**src/rtl/nco_interp_ctrl.sv**
```systemverilog
// Gardner timing-recovery interpolation controller: loop-filter error steers a
// decrementing modulo-1 NCO whose underflows emit interpolation strobes and mu.
module nco_interp_ctrl #(
   parameter int unsigned      NCO_W    = 32,
   parameter logic [NCO_W-1:0] W_NOM    = 32'h8000_0000,
   parameter logic [NCO_W-1:0] W_MIN    = 32'h7000_0000,
   parameter logic [NCO_W-1:0] W_MAX    = 32'h9000_0000,
   parameter int unsigned      FE_SHIFT = 0,
   parameter logic [NCO_W-1:0] ETA_INIT = 32'hFFFF_FFFF,
   parameter int unsigned      MU_SHIFT = 1,
   parameter int unsigned      MU_W     = 16
) (
   input  logic                    clk,
   input  logic                    reset,
   input  logic signed [NCO_W-1:0] fe,
   input  logic                    loop_out_en,
   input  logic                    sample_en,
   output logic                    strobe,
   output logic [MU_W-1:0]         mu,
   output logic                    sym_strobe,
   output logic                    mid_strobe,
   output logic                    w_clamped
);

   localparam int unsigned WR_W  = NCO_W + 2;
   localparam int unsigned MUX_W = NCO_W + MU_SHIFT;

   logic signed [NCO_W-1:0] fe_p0;
   logic signed [NCO_W-1:0] fe_sh;
   logic signed [WR_W-1:0]  w_raw;
   logic [NCO_W-1:0]        w_p1;
   logic [NCO_W-1:0]        eta;
   logic [NCO_W:0]          diff;
   logic                    borrow;
   logic                    phase;

   function automatic logic [NCO_W-1:0] clamp_w(input logic signed [WR_W-1:0] x);
      if (x < $signed({2'b00, W_MIN}))
         return W_MIN;
      if (x > $signed({2'b00, W_MAX}))
         return W_MAX;
      return x[NCO_W-1:0];
   endfunction

   function automatic logic out_of_range(input logic signed [WR_W-1:0] x);
      return (x < $signed({2'b00, W_MIN})) || (x > $signed({2'b00, W_MAX}));
   endfunction

   // mu is the residual eta scaled by SPS; any bit pushed past the MSB saturates
   function automatic logic [MU_W-1:0] sat_mu(input logic [NCO_W-1:0] eta_pre);
      logic [MUX_W-1:0] ext;
      ext = MUX_W'(eta_pre) << MU_SHIFT;
      if ((ext >> NCO_W) != '0)
         return '1;
      return ext[NCO_W-1 -: MU_W];
   endfunction

   assign fe_sh  = fe_p0 >>> FE_SHIFT;
   assign w_raw  = $signed({2'b00, W_NOM}) + $signed({{2{fe_sh[NCO_W-1]}}, fe_sh});
   assign diff   = {1'b0, eta} - {1'b0, w_p1};
   assign borrow = diff[NCO_W];

   always_ff @(posedge clk) begin
      if (reset) begin
         fe_p0      <= '0;
         w_p1       <= W_NOM;
         w_clamped  <= 1'b0;
         eta        <= ETA_INIT;
         phase      <= 1'b0;
         strobe     <= 1'b0;
         sym_strobe <= 1'b0;
         mid_strobe <= 1'b0;
         mu         <= '0;
      end else begin
         // stage p0: capture loop-filter error
         if (loop_out_en)
            fe_p0 <= fe;
         // stage p1: control word, one edge behind the captured error
         w_p1      <= clamp_w(w_raw);
         w_clamped <= out_of_range(w_raw);
         // NCO step and strobe generation use the word already in w_p1
         strobe     <= 1'b0;
         sym_strobe <= 1'b0;
         mid_strobe <= 1'b0;
         if (sample_en) begin
            eta <= diff[NCO_W-1:0];
            if (borrow) begin
               strobe     <= 1'b1;
               sym_strobe <= ~phase;
               mid_strobe <= phase;
               mu         <= sat_mu(eta);
               phase      <= ~phase;
            end
         end
      end
   end

endmodule

```
**config.mk**
```make
export PLATFORM = asap7
export DESIGN_NAME = nco_interp_ctrl
export DESIGN_NICKNAME = d
export VERILOG_FILES = /design/src/rtl/nco_interp_ctrl.sv
export SDC_FILE = /design/constraint.sdc
export NUM_CORES = 1
export LEC_CHECK = 0
export ABC_AREA = 1
export BUFFER_PORTS_ARGS = -buffer_cell BUFx2_ASAP7_75t_R
export CAP_MARGIN = 20
export CORE_UTILIZATION = 38
export CORNER = BC
export DETAILED_ROUTE_END_ITERATION = 10
export HOLD_SLACK_MARGIN = 2.0
export MAX_ROUTING_LAYER = M5
export SYNTH_ARGS = -nofsm -noshare
export SYNTH_HDL_FRONTEND = slang
export SYNTH_SLANG_ARGS = --single-unit
```
**constraint.sdc**
```tcl
# times in ps, capacitances in fF
create_clock -name clk -period 480 [get_ports clk]
set_clock_uncertainty 5 [all_clocks]
set_input_delay 96 -clock clk [delete_from_list [all_inputs] [get_ports clk]]
set_output_delay 96 -clock clk [all_outputs]
set_load 5 [all_outputs]
```
==> impl_metrics.ini, run 1 <==
[finish]
drive_above_1_share_pct = 24.15
area_growth_syn_to_layout_pct = 10.03
diodes = 0
fin_area_um2 = 131.3
post-route-util_pct = 42.37
nNetsFinal = 1055

[clock_network]
htreeDepth = 4
numCtsBuffers = 17
ctsHoldBuffers = 0
clkLatencyLatePin_ps = 65
cts_tree = done
post-cts-setup-buffer-count = 0
cts.path.max_buffers = 2
cts.sinks = 116
cts_root_buf = BUFx4
clk_pin_slew_worst_paths_ps = 12
cts_resized = 0

[timing]
min_period_over_period_pct = 67.68
rsz0062_at_grt = no
slew_headroom_pct = 36.96
fin_tns_setup_ps = 0
finalHoldViolCount = 0
layout_min_cycle_time_ps = 324.9
slew_viol_final = 0
worst_pin_slew_ps = 201.7
fmax_ghz = 3.078
finalSetupViolations = 0
setup_ws_ps = 155.1

[grt]
gr-total-overflow = 0
grtUsageTotal_pct = 9.094
grt_pass1_vias = 7349
grt_pass1_wl_um = 3478
grt_max_degree = 39

[logic_synthesis]
ys_async_sr_fraction_pct = 0
synth_area_um2 = 119.3
ys_ff_latch = 116
yosys_warnings = 1
ys_seq_area_share_pct = 28.34
yosys.area.top_type = DFFHQNx1
synthTopCellsByArea = DFFHQNx1 (28%), OAI21x1 (11%), NAND2x1 (9.7%)
synth_fp_nets = 1013
synthFlopType = DFFHQNx1
synth_top_area_share_pct = 28.34
syn_avg_cell_area_um2 = 0.1223
syn_inst = 976
ys_types = 36

[routing]
ant_nets = 0
wl_per_cell_um = 1.814
m2_length_um = 957
wl_m4_um = 90
drtIter0Drc = 80
wirelength_um = 2106
drcViolationCount = 0
avgViaCountPerCell = 6.576
dr.pass1.iters = 3
wl_m3_um = 1016
num_vias = 7635

[power]
powerDensity_nw_per_um2 = 9918
max-vdd-ir-drop_v = 0.003020
cellLeakagePower_nw = 80.26

[critical_path]
worst_ep_required_time_ps = 524
rr_worst_depth = 11
start_kind = flip-flop
crit_type = flip-flop to flip-flop
crit_arrival_ps = 369
cp_max_fo = 17
r2r_end = phase$_SDFFE_PP0P_
cp-end-kind = flip-flop
r2r-start = eta[0]$_SDFFE_PP1P_
r2r_slack_ps = 155

[die]
dieArea_um2 = 388.9
num_rows = 65
die_x_um = 19.72
start_util_pct = 38.51
die_h_um = 19.72
io_pins = 56
core_um2 = 309.9

[place]
place_area_um2 = 124.3
gp_congestion = 0.6043
port-buffer-count = 55
place_ws_ps = 137.4
dp_hpwl_um = 1737

[worst_hold_path]
hp-class = flip-flop to flip-flop
hold_path_startpoint = phase$_SDFFE_PP0P_
hold_end = mid_strobe$_SDFF_PP0_
hold_depth = 1

[run]
cap_viol_max_count = 0

[outcome]
status = completed
-- layout by cell type, fill, tap and decap left out, types with 2 or more instances in the layout --
master,netlist,final
AND2x2,20,20
AND4x1,9,9
AO21x1,38,38
AOI21x1,86,86
AOI22x1,2,2
BUFx10,1,16
BUFx12,0,2
BUFx2,30,56
BUFx24,0,5
BUFx3,1,7
DFFHQNx1,116,116
INVx1,139,139
INVx2,5,5
INVx3,1,2
INVx5,0,3
INVx6,0,2
NAND2x1,132,132
NAND2x2,7,7
NAND3x1,17,17
NOR2x1,89,89
NOR2x2,7,7
NOR3x1,32,32
OA211x2,28,28
OA21x2,27,27
OAI21x1,111,111
OAI22x1,2,2
OR2x2,3,3
XNOR2x1,4,4
XNOR2x2,16,16
XOR2x2,37,37
-- report_power, final --
group          total (W)  switching, W  internal [W]
sequential      0.000433     0.0000316      0.000401
combinational   0.000312      0.000188      0.000124
clock           0.000557      0.000180      0.000377
-- layer usage --
| layer | up-vias | share of wire [%] | track usage [%] |
|---|---|---|---|
| M7 | - | 0 | - |
| M6 | 0 | 0 | - |
| M5 | 0 | 1.9 | 1.632 |
| M4 | 42 | 4.3 | 1.683 |
| M3 | 221 | 48 | 13.60 |
| M2 | 4145 | 45 | 17.05 |
| M1 | 3227 | - | - |
-- worst max-delay path, cell delays in order (launching register included) --
cell,delay (ps)
DFFHQNx1,41
INVx1,21
NOR2x1,14
FAx1,31
INVx1,23
NOR2x1,12
OAI21x1,11
OAI21x1,23
AOI21x1,22
OAI21x1,65
NOR2x1,23
OAI22x1,12
-- state kept, by name, summed over array words and instances (netlist names) --
register and flops:
mid_strobe 1, mu 16, w_p1 31, w_clamped 1, strobe 1, eta 32
sym_strobe 1, phase 1, fe_p0 32
-- cell families after synthesis --
logic type / share of synthesized area (%)
AO/OA/AOI/OAI: 27.75
AND/OR/NAND/NOR: 27.38
XOR/XNOR: 7.856
buffers and inverters: 8.503
adder cells (fa/ha/maj): 0.1710
flip-flops: 28.34
-- stage by stage --
stage / power, W / std cells / hold slack (ps)
floorplan: 0.0007242 / 976 / 30.95
global placement: 0.0007554 / 1128 / 32.44
detailed placement: 0.0007573 / 1129 / 32.32
CTS: 0.001311 / 1161 / 30.16
global route: 0.001339 / 1161 / 30.67
finish: 0.001302 / 1161 / 29.88
-- how the worst max path moves through the flow --
stage,startpoint,end,slack (ps),depth (start not counted)
2_1_floorplan,eta[0]$_SDFFE_PP1P_,mu[15]$_SDFFE_PP0P_,202,12
3_3_place_gp,sample_en,mu[11]$_SDFFE_PP0P_,139,5
3_5_place_dp,sample_en,mu[8]$_SDFFE_PP0P_,137,5
4_1_cts,eta[0]$_SDFFE_PP1P_,phase$_SDFFE_PP0P_,154,11
5_1_grt,eta[0]$_SDFFE_PP1P_,phase$_SDFFE_PP0P_,140,11
6_report,eta[0]$_SDFFE_PP1P_,phase$_SDFFE_PP0P_,155,11
-- cell type report --
class,instances,area (µm²)
repair buffers,63,4.768
well taps,130,3.791
inverters,146,6.532
fillers,1556,178.6
multi-input cells,674,75.36
clock buffers,25,6.094
clock inverters,7,0.9331
flip-flops and latches,116,33.83
-- synthesized netlist by cell type, types with 9 or more instances --
| library cell | count |
|---|---|
| DFFHQNx1 | 116 |
| OA21x2 | 27 |
| AOI21x1 | 86 |
| AND4x1 | 9 |
| XNOR2x2 | 16 |
| XOR2x2 | 37 |
| NOR3x1 | 32 |
| OA211x2 | 28 |
| NAND2x1 | 132 |
| NAND3x1 | 17 |
| AO21x1 | 38 |
| BUFx2 | 30 |
| AND2x2 | 20 |
| INVx1 | 139 |
| NOR2x1 | 89 |
| OAI21x1 | 111 |
(Power assumes the default switching activity.)
==> run 2: changes to the inputs <==
- ABC_AREA: 1 -> 0
- clock period: 480 -> 290 ps (I/O delays scaled with it)
==> impl_metrics.ini, run 2 <==
[critical_path]
cp_max_fo = 6
r2r-start = w_p1[0]$_SDFF_PP0_
slowest_delay_ps = 41
crit_top_cell = OA211x2
rr_worst_depth = 11
crit_type = flip-flop to flip-flop
path_cells = INVx1, AND2x2, FAx1, MAJx2, OA211x2, OR2x2, AO32x1, OA211x2, OR2x6, BUFx12f, AOI211x1
start_kind = flip-flop
path_delay_family = compound AO/OA/AOI/OAI gates
cp-end-kind = flip-flop
critical_path_buf_inv_count = 2
worst_ep_required_time_ps = 333
crit_arrival_ps = 329
r2r_end = mu[9]$_SDFFE_PP0P_
r2r_slack_ps = 4
crit_path_top_delay_cell = DFFHQNx1

[routing]
wl_per_cell_um = 1.983
ant_nets = 0
drcViolationCount = 0
dr.pass1.iters = 4
wirelength_um = 1931
drtIter0Drc = 109
avgViaCountPerCell = 6.812
num_vias = 6635

[timing]
slew_headroom_pct = 63.67
min_period_over_period_pct = 98.70
fin_tns_setup_ps = 0
finalHoldViolCount = 0
worst_pin_slew_ps = 116.3
finalSetupViolations = 0
rsz0062_at_grt = yes
slew_viol_final = 0
fmax_ghz = 3.494
layout_min_cycle_time_ps = 286.2

[logic_synthesis]
synth_compound_area_share_pct = 23.15
yosysMostFrequentCell = DFFHQNx1
synthAdderAreaFrac_pct = 1.510
yosys_warnings = 1
synth.cells.most_frequent = DFFHQNx1 (116), AND2x2 (73), INVx1 (71), NAND2x1 (71), OA211x2 (50)
synth_comb_area_leader = simple AND/OR/NAND/NOR gates
synthTopCellsByArea = DFFHQNx1 (34%), XNOR2x2 (7.8%), AND2x2 (6.4%)
synth_top_area_share_pct = 33.69
ys_ff_latch = 116
syn_inst = 769
ys_async_sr_fraction_pct = 0
yosys.area.top_type = DFFHQNx1
synthFlopType = DFFHQNx1
synth_simple_gate_area_share_pct = 25.40
ys_types = 40
syn_avg_cell_area_um2 = 0.1306
synth_area_um2 = 100.4
synth_fp_nets = 806
ys_seq_area_share_pct = 33.69
synth_xor_area_share_pct = 10.50

[grt]
grt_pass1_wl_um = 3095
grt_pass1_vias = 6206
grt_max_degree = 38
gr-total-overflow = 0
grtUsageTotal_pct = 9.228

[clock_network]
cts.path.max_buffers = 2
numCtsBuffers = 17
cts_root_buf = BUFx4
htreeDepth = 4
clkLatencyLatePin_ps = 65
clk_pin_slew_worst_paths_ps = 13
cts.sinks = 116
cts_tree = done

[worst_hold_path]
hold_depth = 2
hold_end = fe_p0[29]$_SDFFE_PP0P_
hp-class = input pin to flip-flop
hold_path_startpoint = fe[29]

[die]
die_x_um = 18.25
die_h_um = 18.25
num_rows = 59
start_util_pct = 38.90
core_um2 = 258.1
io_pins = 56
dieArea_um2 = 333.2

[finish]
reg_top3 = eta: 32 flops, fe_p0: 32 flops, w_p1: 31 flops
mostFrequentLayoutCells = DFFHQNx1 (116), AND2x2 (73), NAND2x1 (71), INVx1 (70), BUFx2 (55)
area_growth_syn_to_layout_pct = 15.23
layout.cells.most_common = DFFHQNx1
nNetsFinal = 880
diodes = 0
fin_area_um2 = 115.7
fin_cells = 974
drive_above_1_share_pct = 42.17

[place]
port-buffer-count = 55
dp_hpwl_um = 1495
gp_congestion = 0.5846
place_area_um2 = 108.1
dpl.cell_count = 940

[outcome]
status = completed

[power]
cellLeakagePower_nw = 77.18
powerDensity_nw_per_um2 = 14290
max-vdd-ir-drop_v = 0.004996

[run]
cap_viol_max_count = 0
==> run 2: cell types whose count changed in the layout (fill, tap and decap cells not counted), sizes merged, moves of 52 or more <==
cell,previous run,this run
OAI21,111,9
NAND2,139,71
AND2,21,73
NOR2,96,33
INV,152,78
AOI21,86,8
==> run 2: logic make-up after synthesis <==
family / Yosys count
simple gates: 280
compound gates: 193
flops: 116
buf+inv: 104
xor+xnor: 65
fa+ha+maj: 11
==> run 2: repair_timing <==
action / CTS / global route
pin swaps: 2 / 8
gates resized for setup: 0 / 7
setup buffers: 1 / 0
setup endpoints to repair: 10 / 18
gates cloned: 0 / 1
hold buffers: 0 / 0
==> run 2: power breakdown <==
part | internal, W | switching, W | leakage [nW]
combinational | 0.000109 | 0.000108 | 54.6
sequential | 0.000645 | 0.0000347 | 17.6
clock | 0.000416 | 0.000340 | 4.98
total | 0.00117 | 0.000483 | 77.2
==> run 2: how the worst max path moves through the flow <==
stage	from	end	cells past startpoint
detailed placement	w_p1[0]$_SDFF_PP0_	mu[10]$_SDFFE_PP0P_	12
CTS	w_p1[0]$_SDFF_PP0_	mu[9]$_SDFFE_PP0P_	11
global route	w_p1[0]$_SDFF_PP0_	mu[0]$_SDFFE_PP0P_	11
global placement	w_p1[0]$_SDFF_PP0_	mu[0]$_SDFFE_PP0P_	12
finish	w_p1[0]$_SDFF_PP0_	mu[9]$_SDFFE_PP0P_	11
floorplan	w_p1[0]$_SDFF_PP0_	mid_strobe$_SDFF_PP0_	12
==> run 2: area by class of cell <==
cell class                 instances  area [µm²]
fill                            1282       142.4
multi-input combinational        549       60.89
sequential                       116       33.83
timing repair buffer              87       7.275
clock buffer                      18       3.805
tap                              118       3.441
clock inverter                    14       3.281
inverter                          72       3.178
==> run 2: routing by layer <==
metal / routed length, µm / vias to the layer above / share of wire [%] / GRT usage, %
M1: - / 2789 / - / -
M2: 888 / 3607 / 46 / 17.67
M3: 913 / 199 / 47 / 13.42
M4: 95 / 40 / 4.9 / 1.590
M5: 34 / 0 / 1.8 / 1.987
M6: 0 / 0 / 0 / -
M7: 0 / - / 0 / -
==> run 2: stage by stage <==
step / hold slack (ps) / setup WS [ps] / total power, W / utilization, %
after floorplan: 33.01 / 0.1393 / 0.0008739 / -
after global placement: 34.34 / 5.092 / 0.0009139 / 41.89
after detailed placement: 34.59 / 1.976 / 0.0009141 / 41.89
after CTS: 6.065 / 0.7687 / 0.001661 / 44.67
after global routing: 4.216 / -2.810 / 0.001698 / 44.83
final: 7.368 / 3.772 / 0.001653 / 44.83
==> run 3: changes to the inputs <==
- REMOVE_ABC_BUFFERS: default -> 1
==> impl_metrics.ini, run 3 (synthesis results as in run 2) <==
[finish]
reg_top3 = eta: 32 flops, fe_p0: 32 flops, w_p1: 31 flops
post-route-util_pct = 44.85
drive_above_1_share_pct = 42.71
nNetsFinal = 888
area_growth_syn_to_layout_pct = 15.29
diodes = 0
fin_cells = 982
mostFrequentLayoutCells = DFFHQNx1 (116), AND2x2 (73), NAND2x1 (71), INVx1 (70), BUFx2 (56)
layout.cells.most_common = DFFHQNx1

[power]
cellLeakagePower_nw = 77.92
combPwrFrac_pct = 13.0
powerDensity_nw_per_um2 = 14660
p_clk_share_pct = 47.0
p_int_w = 0.001231
max-vdd-ir-drop_v = 0.005155
power_switching_w = 0.0004657
p_sw_share_pct = 27.44
p_seq_share_pct = 40.0

[grt]
grt_pass1_wl_um = 3194
grt_pass1_vias = 6276
grtUsageTotal_pct = 9.633
grt_max_degree = 38
gr-total-overflow = 0

[timing]
rsz0062_at_grt = no
slew_viol_final = 0
layout_min_cycle_time_ps = 280.1
finalHoldViolCount = 0
slew_headroom_pct = 75.48
worst_pin_slew_ps = 78.48
fmax_ghz = 3.570
min_period_over_period_pct = 96.59
finalSetupViolations = 0

[routing]
wirelength_um = 2012
dr.pass1.iters = 3
avgViaCountPerCell = 6.931
drtIter0Drc = 144
num_vias = 6806
wl_per_cell_um = 2.049
drcViolationCount = 0
ant_nets = 0

[outcome]
status = completed

[die]
start_util_pct = 38.90
core_um2 = 258.1
die_h_um = 18.25
die_x_um = 18.25
io_pins = 56
num_rows = 59
dieArea_um2 = 333.2

[critical_path]
crit_top_cell = OA211x2
cp-end-kind = flip-flop
worst_ep_required_time_ps = 337
crit_type = flip-flop to flip-flop
slowest_delay_ps = 38
crit_path_top_delay_cell = DFFHQNx1
critPathLaunch = w_p1[0]$_SDFF_PP0_
cp_max_fo = 10
crit_arrival_ps = 327
start_kind = flip-flop
path_cells = INVx1, AND2x2, FAx1, MAJx2, OA211x2, OR2x2, AO32x1, OA211x2, OR2x6, BUFx6f, AOI211x1
r2r-start = w_p1[0]$_SDFF_PP0_

[clock_network]
cts.sinks = 116
clkLatencyLatePin_ps = 67
cts.path.max_buffers = 2
htreeDepth = 4
numCtsBuffers = 17
cts_tree = done
cts_root_buf = BUFx4
clk_pin_slew_worst_paths_ps = 13

[worst_hold_path]
hold_path_startpoint = fe[30]
hp-class = input pin to flip-flop

[run]
cap_viol_max_count = 0

[place]
dpl.cell_count = 948
port-buffer-count = 55
dp_hpwl_um = 1570
gp_congestion = 0.6194
==> run 3: cell types whose count changed in the layout (fill, tap and decap cells not counted) <==
cell          before  now
BUFx3             26   33
CKINVDCx6p67       4    1
BUFx12             0    1
BUFx12f            1    0
BUFx2             55   56
BUFx24             1    2
BUFx6f             5    6
CKINVDCx5p33       4    3
INVx3              1    2
INVx6              1    2
==> run 3: metal layers <==
| metal | share of wire [%] | global-route usage [%] | vias up | routed length, µm |
|---|---|---|---|---|
| M2 | 45 | 18.27 | 3724 | 907 |
| M1 | - | - | 2807 | - |
| M3 | 48 | 14.26 | 229 | 964 |
| M6 | 0 | - | 0 | 0 |
| M5 | 1.8 | 1.856 | 0 | 36 |
| M7 | 0 | - | - | 0 |
| M4 | 5.2 | 1.740 | 46 | 104 |
==> run 3: final cells by class <==
cell class              instances  area [µm²]
clock buffers                  20       4.476
clock inverters                12       2.100
fillers                      1332       142.3
inverters                      72       3.178
multi-input cells             549       60.89
flip-flops and latches        116       33.83
well taps                     118       3.441
repair buffers                 95       7.844
==> run 3: worst paths after layout <==
kind | endpoint | slack [ps] | cells after the start
min reg2reg | w_p1[23]$_SDFF_PP0_ | 30 | 1
min | fe_p0[30]$_SDFFE_PP0P_ | 5 | 2
max reg2reg | mu[9]$_SDFFE_PP0P_ | 10 | 11
max | mu[9]$_SDFFE_PP0P_ | 10 | 11
==> run 3: timing repair <==
action,CTS,global route
hold buffers,0,1
setup buffers,1,0
resized for setup,0,1
endpoints found under the hold margin,0,1
gates cloned,0,0
endpoints found under the setup margin,13,11
pin swaps,1,0
==> run 3: through the flow <==
stage	setup slack, ps	hold WS, ps	setup TNS, ps	area, µm²	total power [W]
floorplan	-11.09	33.16	-11.09	97.79	0.0008615
global placement	4.153	34.55	0	108.9	0.0009183
detailed placement	2.717	34.90	0	108.9	0.0009189
CTS	2.668	6.986	0	115.6	0.001705
global route	2.004	2.059	0	115.8	0.001741
finish	9.875	4.949	0	115.8	0.001697
==> run 3: worst max-delay path, delay by kind of cell (launching register included) <==
kind / cells / cell delay (ps)
buffers and inverters: 2 / 26
adder cells (fa/ha/maj): 2 / 45
AND/OR/NAND/NOR: 3 / 58
flip-flops: 1 / 38
AO/OA/AOI/OAI: 4 / 91
==> run 3: power groups by stage <==
stage	registers, W	logic (W)	clock network [W]
after floorplan	0.000697	0.000165	0
after detailed placement	0.000699	0.000220	0
after CTS	0.000680	0.000221	0.000804
final	0.000679	0.000220	0.000798
after global routing	0.000682	0.000231	0.000828
after global placement	0.000698	0.000220	0
